`src/rtl/cell_write_arbiter.sv`:
```
// rtl/cell_write_arbiter.sv - per-cell round-robin write arbiter with collision statistics
// Registered cell storage, one-cycle ack/nack pulses and a saturating multi-hit counter.
module cell_write_arbiter #(
  parameter int ADDR_WIDTH = 3,
  parameter int DATA_WIDTH = 8,
  parameter int NB_WRAGENT = 2,
  parameter int CNT_WIDTH  = 8
) (
  input  logic                             aclk,
  input  logic                             aresetn,
  input  logic [ADDR_WIDTH-1:0]            cell_addr,
  input  logic [NB_WRAGENT-1:0]            wren,
  input  logic [NB_WRAGENT*ADDR_WIDTH-1:0] wraddr,
  input  logic [NB_WRAGENT*DATA_WIDTH-1:0] wrdata,
  input  logic                             collision,
  input  logic                             clr_stat,
  output logic [DATA_WIDTH-1:0]            cell_data,
  output logic                             cell_valid,
  output logic [NB_WRAGENT-1:0]            wrack,
  output logic [NB_WRAGENT-1:0]            wrnack,
  output logic [CNT_WIDTH-1:0]             coll_cnt,
  output logic                             coll_sticky
);

  localparam int PTR_W = $clog2(NB_WRAGENT);
  localparam logic [PTR_W-1:0] LAST_AGENT = PTR_W'(NB_WRAGENT - 1);

  logic [DATA_WIDTH-1:0] cell_data_q, cell_data_d;
  logic                  cell_valid_q, cell_valid_d;
  logic [NB_WRAGENT-1:0] wrack_q, wrack_d;
  logic [NB_WRAGENT-1:0] wrnack_q, wrnack_d;
  logic [CNT_WIDTH-1:0]  coll_cnt_q, coll_cnt_d;
  logic                  coll_sticky_q, coll_sticky_d;
  logic [PTR_W-1:0]      rr_ptr_q, rr_ptr_d;

  logic [NB_WRAGENT-1:0] hit;
  logic                  any_hit;
  logic                  multi_hit;
  logic                  hi_found;
  logic [PTR_W-1:0]      win_any;
  logic [PTR_W-1:0]      win_hi;
  logic [PTR_W-1:0]      winner;
  logic [DATA_WIDTH-1:0] win_data;
  logic                  coll_seen;
  logic                  coll_event;

  // Downward scan: the lowest hit overall and the lowest hit at or above
  // rr_ptr are both kept; the latter wins, the former covers the wrap.
  always_comb begin
    hit       = '0;
    any_hit   = 1'b0;
    multi_hit = 1'b0;
    hi_found  = 1'b0;
    win_any   = '0;
    win_hi    = '0;
    for (int i = NB_WRAGENT - 1; i >= 0; i--) begin
      hit[i] = wren[i] && (wraddr[i*ADDR_WIDTH +: ADDR_WIDTH] == cell_addr);
      if (hit[i]) begin
        if (any_hit) begin
          multi_hit = 1'b1;
        end
        any_hit = 1'b1;
        win_any = PTR_W'(i);
        if (PTR_W'(i) >= rr_ptr_q) begin
          hi_found = 1'b1;
          win_hi   = PTR_W'(i);
        end
      end
    end
    winner = hi_found ? win_hi : win_any;
  end

  always_comb begin
    win_data = '0;
    wrack_d  = '0;
    wrnack_d = '0;
    for (int i = 0; i < NB_WRAGENT; i++) begin
      if (any_hit && (PTR_W'(i) == winner)) begin
        win_data   = wrdata[i*DATA_WIDTH +: DATA_WIDTH];
        wrack_d[i] = 1'b1;
      end else begin
        wrnack_d[i] = hit[i];
      end
    end
  end

  // The upstream collision flag can only confirm what the hit popcount shows;
  // the popcount is authoritative, so an inconsistent flag never counts.
  assign coll_seen  = collision & multi_hit;
  assign coll_event = multi_hit | coll_seen;

  always_comb begin
    cell_data_d   = cell_data_q;
    cell_valid_d  = cell_valid_q;
    rr_ptr_d      = rr_ptr_q;
    coll_cnt_d    = coll_cnt_q;
    coll_sticky_d = coll_sticky_q;
    if (any_hit) begin
      cell_data_d  = win_data;
      cell_valid_d = 1'b1;
      rr_ptr_d     = (winner == LAST_AGENT) ? '0 : winner + PTR_W'(1);
    end
    if (clr_stat) begin
      coll_cnt_d    = '0;
      coll_sticky_d = 1'b0;
    end else if (coll_event) begin
      coll_sticky_d = 1'b1;
      if (coll_cnt_q != {CNT_WIDTH{1'b1}}) begin
        coll_cnt_d = coll_cnt_q + CNT_WIDTH'(1);
      end
    end
  end

  always_ff @(posedge aclk or negedge aresetn) begin
    if (!aresetn) begin
      cell_data_q   <= '0;
      cell_valid_q  <= 1'b0;
      wrack_q       <= '0;
      wrnack_q      <= '0;
      coll_cnt_q    <= '0;
      coll_sticky_q <= 1'b0;
      rr_ptr_q      <= '0;
    end else begin
      cell_data_q   <= cell_data_d;
      cell_valid_q  <= cell_valid_d;
      wrack_q       <= wrack_d;
      wrnack_q      <= wrnack_d;
      coll_cnt_q    <= coll_cnt_d;
      coll_sticky_q <= coll_sticky_d;
      rr_ptr_q      <= rr_ptr_d;
    end
  end

  assign cell_data   = cell_data_q;
  assign cell_valid  = cell_valid_q;
  assign wrack       = wrack_q;
  assign wrnack      = wrnack_q;
  assign coll_cnt    = coll_cnt_q;
  assign coll_sticky = coll_sticky_q;

endmodule

```
`config.mk`:
```
export PLATFORM = asap7
export DESIGN_NAME = cell_write_arbiter
export DESIGN_NICKNAME = d
export VERILOG_FILES = /design/src/rtl/cell_write_arbiter.sv
export SDC_FILE = /design/constraint.sdc
export NUM_CORES = 1
export LEC_CHECK = 0
export BUFFER_PORTS_ARGS = -buffer_cell BUFx2_ASAP7_75t_R
export CORE_MARGIN = 0.5
export CORE_UTILIZATION = 55
export CORNER = TC
export CTS_BUF_LIST = BUFx4_ASAP7_75t_R BUFx8_ASAP7_75t_R
export CTS_CLUSTER_SIZE = 28
export DETAILED_ROUTE_END_ITERATION = 7
export PLACE_DENSITY = 0.95
export SLEW_MARGIN = 20
export SYNTH_ARGS = -nofsm -noshare
export SYNTH_HDL_FRONTEND = slang
export SYNTH_SLANG_ARGS = --single-unit
```
`constraint.sdc`:
```
# times in ps, capacitances in fF
create_clock -name aclk -period 360 [get_ports aclk]
set_clock_uncertainty 5 [all_clocks]
set_input_delay 90 -clock aclk [delete_from_list [all_inputs] [get_ports aclk]]
set_output_delay 90 -clock aclk [all_outputs]
set_load 5 [all_outputs]
```
; ---- After elaboration in Yosys (flattened, before gate mapping)
; Cells that the tools add are included.
[totals]
reg_bits = 23
latchBits = 0
ramBits = 0
mem_bits_ro = 0
input_bits = 31
out_inout_bits = 22
word_cells = 45
mem_count = 0
[classes]
n_addsub = 2
multipliers = 0
div = 0
n_lt_le_gt_ge = 1
eq_ne = 3
n_shift = 0
mux = 22
n_bitwise = 3
reduce_logical = 7
[op_table]
columns = cell, n
row1 = $mux 8, 5
row2 = $mux 1, 17
row3 = $add 8x1->8 const B, 1
row4 = $ne 8x8->1 const B, 1
row5 = $eq 3x3->1, 2
row6 = $logic_and 1x1->1, 4
row7 = $reduce_bool 2->1, 2
row8 = $reduce_and 2->1, 1
row9 = $add 1x1->1 const B, 1
row10 = $and 1x1->1, 1
row11 = $ge 1x1->1 const A, 1
row12 = $not 1->1, 1
row13 = $or 1x1->1, 1

; ---- Depth between registers and ports, before layout
; Gate-level depths: netlist of run 1.
[logic_depth]
word_depth = 10
ltp_mapped = 6
ltp_nobuf = 4

; ---- Worst setup path before layout of run 1
; OpenSTA, ideal clock, no wires.
[synth_path]
path_type = in2reg
startpoint = input port wraddr[4]
endpoint = register coll_cnt_q[6], in the netlist coll_cnt[6]
setup_time_ps = 8.7
arrival_ps = 262.8
required_ps = 346.3
setup_slack_ps = 83.5
cell_stages = 5
n_path_buf = 1
path_cell_list = XOR2x2 > OR4x1 > BUFx6f > OR5x1 > OA221x2
[synth_via]
elab_chain_len = 9
[synth_lines]
columns = element, line_no
row1 = start: declaration, 13  ; input logic [NB_WRAGENT*ADDR_WIDTH-1:0] wraddr,
row2 = $eq 3x3->1 *, 57  ; hit[i] = wren[i] && (wraddr[i*ADDR_WIDTH +: ADDR_WIDTH] == cell_addr);
row3 = $logic_and 1x1->1 *, 57
row4 = $mux 1 *, 58  ; if (hit[i]) begin
row5 = $mux 1 *, 59  ; if (any_hit) begin
row6 = $mux 1 *, 58
row7 = $and 1x1->1, 89  ; assign coll_seen = collision & multi_hit;
row8 = $or 1x1->1 *, 90  ; assign coll_event = multi_hit | coll_seen;
row9 = $reduce_bool 2->1 (no source line) *, n/a
row10 = $reduce_and 2->1 (no source line) *, n/a
row11 = end signal: assignment, 128  ; coll_cnt_q <= coll_cnt_d;
row12 = end: declaration, 32  ; logic [CNT_WIDTH-1:0] coll_cnt_q, coll_cnt_d;
; Every way passes the cells marked *; elsewhere a longest branch is shown, timed or not.
; A chain may end at the register's enable or synchronous reset.

; ---- Final worst setup path of run 1
[layout_path]
startpoint = register coll_cnt_q[5], in the netlist coll_cnt[5]
endpoint = output port coll_cnt[5]
[layout_lines]
columns = element, line_no
row1 = end: declaration, 21  ; output logic [CNT_WIDTH-1:0] coll_cnt,
; No word-level cell between the ends.

==> results, run 1 <==
- The effective utilization at floorplan is 58.3%.
- Of the cells placed in the final design, the portion with a size suffix greater than 1 is 45.6%.
- The part of the power in the clock network is 22.3%.
- The number of inserted diodes is 0.
- Sequential cells account for 39.2% of the total power.
- In the post-synthesis netlist, the biggest area contributors are DFFASRHQNx1 45%, AO222x2 7.2%, INVx1 6.1%, XNOR2x2 4.9%, XOR2x2 4.1%.
- The TritonCTS buffer count is 3.
- The slew of the pin with the lowest slew margin is about 100 ps.
- The count of nets left with antenna violations once routing finished came out at 0.
- For the final routed database, the setup TNS stands at 0 ps.
- The max-slew violation count is 0.
- Setup violations remaining at the end of the flow were counted as 0.
- Of the available clock period, the critical path in the final layout requires a little over 80%.
- The largest net degree at the start of global routing is 24.
- The number of standard cells after synthesis is 123.
- The number of global-route vias before repair is 1470.
- The run finished with clean final reports.
- TritonCTS built the clock tree.
- After synthesis, the netlist uses 28 different library cells.
- The post-synth design cell area is between 15 and 20 sq um.
- For the finished layout, the period the worst path requires is roughly 290 ps.
- The insertion delay to the later sink of the worst-skew pair is roughly 54 ps.
- The worst-case vdd ir drop is 5.57 mV.
- Counting along the longest clock path gives a buffer depth of 2.
- For this design the ratio of total power to cell area is 7380 nW/um^2.
- The number of I/O port buffers is 51.
- The buffer count from post-CTS setup fixing is 0.
- For this run, design rule violations remaining after detail routing come to 0.
- The post-detailed-placement cell area is ~25 sq um.
- The die is 6.95 microns tall.
- The I/O pin count is 53.
- The share of the Yosys chip area taken by registers is 44.8%.
- The final cell utilization of the core is roughly three quarters.
- The most critical setup path has its startpoint at coll_cnt[5]$_DFFE_PN0P_.
- After floorplanning, the core was sized to cover 33.4 sq um.
- Static timing analysis puts the maximum clock frequency at 3430 MHz.
- The cell at the root of the clock tree is BUFx4.
- Internal power comes to 0.000115 W.
- The global-route wire length before repair is 607 microns.
- Leaving out fill and tap cells, the most frequent cell in the layout is BUFx2.
- For this run, the detailed router's first-pass iteration total came to 4.
- Measured against its own limit, the worst slew margin works out to between 60 and 70%.
- The data arrival time of the critical path is just under 200 ps.
- Dividing the detail-routed wire length by the instance count gives 1.54 microns.
- The synthesized design devotes to its leading area cell type 44.8% of total area.
- Row generation in the floorplan step produced 21 rows.
- The sort of element at the start of the critical path is a flop.
- The total of hold buffers inserted after clock tree synthesis is 0.
- The die is between 6 and 7 microns wide.
- The routing usage on M3 is 20.7%.
- The share of total power dissipated in combinational logic is 38.5%.
- The number of nets in the final layout is 225.
- The global routing stage identified its most utilized layer as M3.
- CTS built an H-tree with a depth of 1.
- The worst hold slack is 39.2 ps.
- Wire segments on M3 add up to 188 microns in the final route.
- The M2 layer usage reported by global route is 20.7%.
- The required time reported for the critical path endpoint is between 200 and 300 ps.
- The top cell type by total area after synthesis is DFFASRHQNx1.
- The slack of the critical path is just under 70 ps.
- For this design the static power due to leakage is 16.5 nW.
- The clock-pin slew reported for the worst setup and hold paths after clock tree synthesis is 26 ps.
- In the detailed route, the total length drawn on M4 is 37 microns.
- Summed over all layers, the global routing overflow is 0.
- Across the whole layout, storage elements account for 8.72 sq um.
- Timing analysis after detailed placement gives a worst setup slack of 41.3 ps.
- Dividing the synthesized area by the synthesized cell count gives 0.158 sq um.
- The detailed placement HPWL is 299 microns.
- The filler cell count is 167.
- The global placement routability congestion is between 0.5 and 0.6.
- The launching point of the worst reg2reg path is coll_cnt[1]$_DFFE_PN0P_.
- The switching power total is 0.0000691 W.
- In this run, synthesis produced a sequential element count of 23.
- The largest fanout of any net on the critical path is 5.
- The area of the die is 48.2 sq um.
- The worst setup path is of the reg2out kind.
- The area growth from synthesis to layout is 28.3%.
- The fraction of power spent switching nets is 37.5%.
- The via total after detailed routing is ~1500.
- The M4 track demand over resource in global routing is 1.46%.
- Leaving out fill and tap cells, the most frequent cells in the layout are 51 x BUFx2, 27 x INVx1, 23 x DFFASRHQNx1, 23 x TIEHIx1, 8 x AO222x2.
- Global routing consumed, over all layers together, a little under a tenth of the routing resources.
- The per-cell via count in the routed design is 6.20.
- The number of sinks handled by clock tree synthesis is 23.
- Setup repair after global routing left no endpoint under its margin.
- The max-capacitance violation count is 0.
- The worst setup path is captured at an output pin.
- The routed design has 363 microns of wire.
- The worst hold-check path type is in2async.
- In this run, post-CTS repair resized a total of 0 instances.
- After detailed routing, the wire length on M2 is ~120 microns.
- The area of combinational cells with multiple inputs is 8.70 sq um.
- The final design area excluding fillers is 24.9 sq um.
- After the first detailed-routing iteration, the DRC count stood at 31.
- For this run, the number of Yosys warnings is 1.
- The final hold violation count was 0.
[cell usage after synthesis (all sizes together)]
| cell type | n |
|---|---|
| AND2 | 2 |
| AND3 | 3 |
| AND4 | 3 |
| AND5 | 2 |
| AO21 | 2 |
| AO222 | 8 |
| AO31 | 1 |
| AOI21 | 2 |
| AOI211 | 2 |
| AOI221 | 1 |
| BUF | 7 |
| DFFASRHQN | 23 |
| INV | 27 |
| NAND2 | 1 |
| NOR2 | 4 |
| OA21 | 6 |
| OA211 | 1 |
| OA221 | 1 |
| OA31 | 3 |
| OAI21 | 1 |
| OR3 | 2 |
| OR4 | 6 |
| OR5 | 2 |
| TIEHI | 1 |
| XNOR2 | 6 |
| XOR2 | 6 |
[worst max-delay path, cell delays in order (launching register included)]
cell and delay (ps):
DFFASRHQNx1 74, INVx1 32, BUFx2 37
[layer usage]
metal / share of wire (%) / up-vias
M1: - / 547
M5: 5.8 / 0
M7: 0 / -
M2: 32 / 751
M3: 52 / 128
M4: 10 / 31
M6: 0 / 0
[area by class of cell]
cell class	count	share of cell area (%)
Sequential cell	23	35.0
Clock buffer	3	1.23
Tie cell	23	4.03
Inverter	27	4.73
Tap cell	42	4.91
Timing Repair Buffer	51	14.9
Clock inverter	1	0.351
Multi-Input combinational cell	65	34.9
[cell families after synthesis]
logic type / count (synthesis) / synth area share (%)
simple gates: 25 / 12.5
flops: 23 / 44.8
xor+xnor: 12 / 9.97
compound gates: 28 / 22.3
buf+inv: 34 / 10.2
other cells: 1 / 0.225
[path summary, 6_finish.rpt]
kind / slack, ps / endpoint / depth (start not counted)
max: 69 / coll_cnt[5] / 2
min: 39 / cell_data[5]$_DFFE_PN0P_ / 1
max reg2reg: 106 / coll_cnt[6]$_DFFE_PN0P_ / 4
min reg2reg: 60 / wrnack[1]$_DFF_PN0_ / 1
max in group asynchronous: 285 / cell_data[6]$_DFFE_PN0P_ / 1
min in group aclk: 47 / coll_cnt[7]$_DFFE_PN0P_ / 2
[power by group through the flow]
stage	Sequential [W]	Clock (W)	Combinational [W]
after floorplan	0.0000735	0	0.0000513
after detailed placement	0.0000740	0	0.0000705
after CTS	0.0000723	0.0000409	0.0000709
after global placement	0.0000737	0	0.0000696
final	0.0000722	0.0000410	0.0000709
after global routing	0.0000728	0.0000432	0.0000734
[registers in the layout, indices dropped and copies added, names as in the netlist]
name,count
cell_data,8
cell_valid,1
coll_cnt,8
coll_sticky,1
rr_ptr_q,1
wrack,2
wrnack,2
[per-stage QoR]
| stage | power (W) | cells |
|---|---|---|
| 6_report | 0.000184 | 235 |
| 5_1_grt | 0.000189 | 235 |
| 4_1_cts | 0.000184 | 235 |
| 3_5_place_dp | 0.000145 | 231 |
| 3_3_place_gp | 0.000143 | 231 |
| 2_1_floorplan | 0.000125 | 145 |
(Power assumes the default switching activity.)
==> inputs of run 2 (changes only) <==
--- a/config.mk
+++ b/config.mk
@@ -7,12 +7,12 @@
 export LEC_CHECK = 0
 export BUFFER_PORTS_ARGS = -buffer_cell BUFx2_ASAP7_75t_R
 export CORE_MARGIN = 0.5
-export CORE_UTILIZATION = 55
+export CORE_UTILIZATION = 52
 export CORNER = TC
 export CTS_BUF_LIST = BUFx4_ASAP7_75t_R BUFx8_ASAP7_75t_R
 export CTS_CLUSTER_SIZE = 28
 export DETAILED_ROUTE_END_ITERATION = 7
-export PLACE_DENSITY = 0.95
+export PLACE_DENSITY = 0.93
 export SLEW_MARGIN = 20
 export SYNTH_ARGS = -nofsm -noshare
 export SYNTH_HDL_FRONTEND = slang
==> constraint.sdc (replaced) <==
# times in ps, capacitances in fF
create_clock -name aclk -period 310 [get_ports aclk]
set_clock_uncertainty 5 [all_clocks]
set_input_delay 77.5 -clock aclk [delete_from_list [all_inputs] [get_ports aclk]]
set_output_delay 77.5 -clock aclk [all_outputs]
set_load 5 [all_outputs]
==> run 2 against run 1 <==
  * Critical endpoint unchanged
  * Hold slack got worse by 10 ps
  * Flip-flop and latch count did not move
  * Power rose by 15%
  * Utilization fell by 4.5 points
  * Cell count rose by 2.1%
==> results, run 2 (same netlist as run 1, synthesis figures left out) <==
- The run finished with clean final reports.
- The number of nets in the final layout was 228 (+1.3%).
- The post-detailed-route DRC marker count is 0 (unchanged).
- The maximum buffer depth of the clock tree is 2 (unchanged).
- The core region area came to 35.9 sq um (+7.6%).
- The static power due to leakage is 17.0 nW (+3.0%).
- The I/O pin count was 53 (unchanged).
- The total number of placement rows is 22 (+4.8%).
- The library cell used most frequently in the layout, excluding fill and tap cells, is BUFx2.
- The final period utilization is 89.2%.
- The per-cell via count in the routed design is 6.10 (-1.5%).
- The wire length the detailed router placed on M2 is 124 microns (+7.8%).
- The global placement routability congestion was 0.500 (-0.99%).
- The storage element area is 8.72 sq um (unchanged).
- The number of global-route vias before repair is 1472 (+0.14%).
- The filler cell count came to 182 (+9.0%).
- The number of sinks handled by clock tree synthesis is 23 (unchanged).
- The slew of the pin with the lowest slew margin came to 98.4 ps (-1.26 ps).
- The remaining global-route overflow is 0 (unchanged).
- The min-delay analysis places its worst path in the category in2async.
- The logic gate share of total power was 39.4% (+0.9 points).
- The worst-case vdd ir drop is 2.84 mV (-49%).
- The sort of element at the start of the critical path is a flop.
- Setup repair after global routing left no endpoint under its margin.
- The delay contributed by the slowest stage of the critical path came to 73 ps (about the same).
- The max-slew violation count is 0 (unchanged).
- The part of the power in the clock network came to 20.9% (-1.4 points).
- The buffer count from post-CTS setup fixing is 0 (unchanged).
- The die width is 7.12 microns (+2.4%).
- The area of the die is 50.6 sq um (+4.9%).
- The area of combinational cells with multiple inputs was 8.70 sq um (unchanged).
- The time the worst path needs with I/O delays and setup is 276 ps.
- The required time reported for the critical path endpoint is 228 ps (-38 ps).
- The aggregate global-route resource usage is 9.77% (+0.21 points).
- The height of the die is 7.12 microns (+2.4%).
- The portion of total power attributed to sequential cells was 39.7% (+0.5 points).
- The fraction of power spent switching nets is 36.8% (-0.74 points).
- The final hold violation count was 0 (unchanged).
- The number of detailed-route iterations in the first pass is 3 (-1).
- The cell-internal power was 0.000133 W (+16%).
- The clock-pin slew reported for the worst setup and hold paths after clock tree synthesis came to 24 ps (-2 ps).
- The max-capacitance violation count is 0 (unchanged).
- The cell family with the largest share of critical-path delay is flip-flops.
- The number of design-rule violations left by the first detailed-router iteration is 32 (+3.2%).
- The deepest level of the CTS H-tree came to 1 (unchanged).
- The switching power total is 0.0000777 W (+12%).
- The largest individual stage delay along the critical path comes from the cell DFFASRHQNx1.
- The kind of end point of the critical path is an output pin.
- The TritonCTS buffer count came to 3 (unchanged).
- The via total after detailed routing is 1465 (+0.55%).
- The total length of routed M3 wires is 188 microns (unchanged).
- The effective utilization at floorplan came to 54.1% (-4.1 points).
- The insertion delay to the later sink of the worst-skew pair was 52 ps (about the same).
- The share of cells above drive strength 1 came to 46.4% (+0.83 points).
- The final cell utilization of the core was 70.3% (-4.5 points).
- The number of inserted diodes was 0 (unchanged).
- The final setup TNS is 0 ps (unchanged).
- Static timing analysis puts the maximum clock frequency at between 3000 and 4000 MHz.
- The power per unit of standard cell area came to 8370 nW/um^2 (+13%).
- The post-CTS resize count is 0 (unchanged).
- The CTS tree is done.
- The detailed placement HPWL is 296 microns (-1.2%).
- The wire length per cell is 1.55 microns (+0.61%).
- The post-route antenna net violation count is 0 (unchanged).
- The global-route wire length before repair came to 621 microns (+2.3%).
- The largest fanout of any net on the critical path is 5 (unchanged).
- The relative area change from synthesis to final layout is 29.8%.
- The top cell types in the final layout, fill and taps aside, are 51 x BUFx2, 27 x INVx1, 23 x DFFASRHQNx1, 23 x TIEHIx1, 8 x AO222x2.
- The total of hold buffers inserted after clock tree synthesis came to 0 (unchanged).
- The largest net degree at the start of global routing came to 24 (unchanged).
- The signal on the critical path passes through INVx1 > BUFx2.
- The number of I/O port buffers was 51 (unchanged).
- The startpoint-to-endpoint class of the critical path is reg2out.
- The total length of routed M4 wires came to 42 microns (+14%).
- The total wirelength of the detailed-routed design was 373 microns (+2.8%).
- The remaining max-slew budget at the tightest pin was 69.3% (+0.39 points).
- The critical path buffer and inverter count was 2 (unchanged).
- The cell at the root of the clock tree is BUFx4.
- The setup-violating endpoint count in the final report is 0 (unchanged).
- The data arrival time of the critical path is 194 ps (-3 ps).
run 2: final timing paths:
path | from | to | slack, ps | cells past startpoint
worst min register to register | rr_ptr_q$_DFFE_PN0P_ | wrnack[1]$_DFF_PN0_ | 63 | 1
max in group asynchronous | aresetn | coll_cnt[7]$_DFFE_PN0P_ | 247 | 1
worst max-delay path | coll_cnt[5]$_DFFE_PN0P_ | coll_cnt[5] | 34 | 2
worst min-delay path | aresetn | cell_data[6]$_DFFE_PN0P_ | 29 | 1
worst max register to register | coll_cnt[1]$_DFFE_PN0P_ | coll_cnt[6]$_DFFE_PN0P_ | 52 | 4
min in group aclk | clr_stat | coll_cnt[7]$_DFFE_PN0P_ | 37 | 2
run 2: stage by stage:
stage | instance area, sq um | instances | worst slack [ps] | power [W] | hold WS [ps]
floorplan | 20.4 | 145 | 46.0 | 0.000145 | 51.3
finish | 25.2 | 240 | 33.6 | 0.000211 | 29.1
CTS | 25.2 | 240 | 35.7 | 0.000211 | 30.7
detailed placement | 24.9 | 236 | 11.8 | 0.000169 | 65.2
global placement | 24.9 | 236 | 12.1 | 0.000168 | 62.8
global route | 25.2 | 240 | 28.5 | 0.000218 | 31.4
run 2: final cells by class:
type | count | area share [%]
Sequential cell | 23 | 34.5
Multi-Input combinational cell | 65 | 34.5
Timing Repair Buffer | 54 | 15.8
Tap cell | 44 | 5.08
Inverter | 27 | 4.68
Tie cell | 23 | 3.99
Clock buffer | 3 | 1.21
Clock inverter | 1 | 0.231
run 2: layer usage:
metal  part of all wire, %  global-route usage [%]  up-vias
M7                       0                       0        -
M6                       0                       0        0
M5                     4.6                    3.77        0
M4                      11                    2.61       21
M3                      50                    20.3      124
M2                      33                    21.1      768
M1                       -                       -      552
run 2: power by group through the flow:
stage	Clock [W]	Combinational [W]	Sequential, W
after floorplan	0	0.0000596	0.0000853
after global placement	0	0.0000823	0.0000856
after detailed placement	0	0.0000828	0.0000860
after CTS	0.0000439	0.0000833	0.0000839
after global routing	0.0000468	0.0000863	0.0000843
final	0.0000441	0.0000833	0.0000838
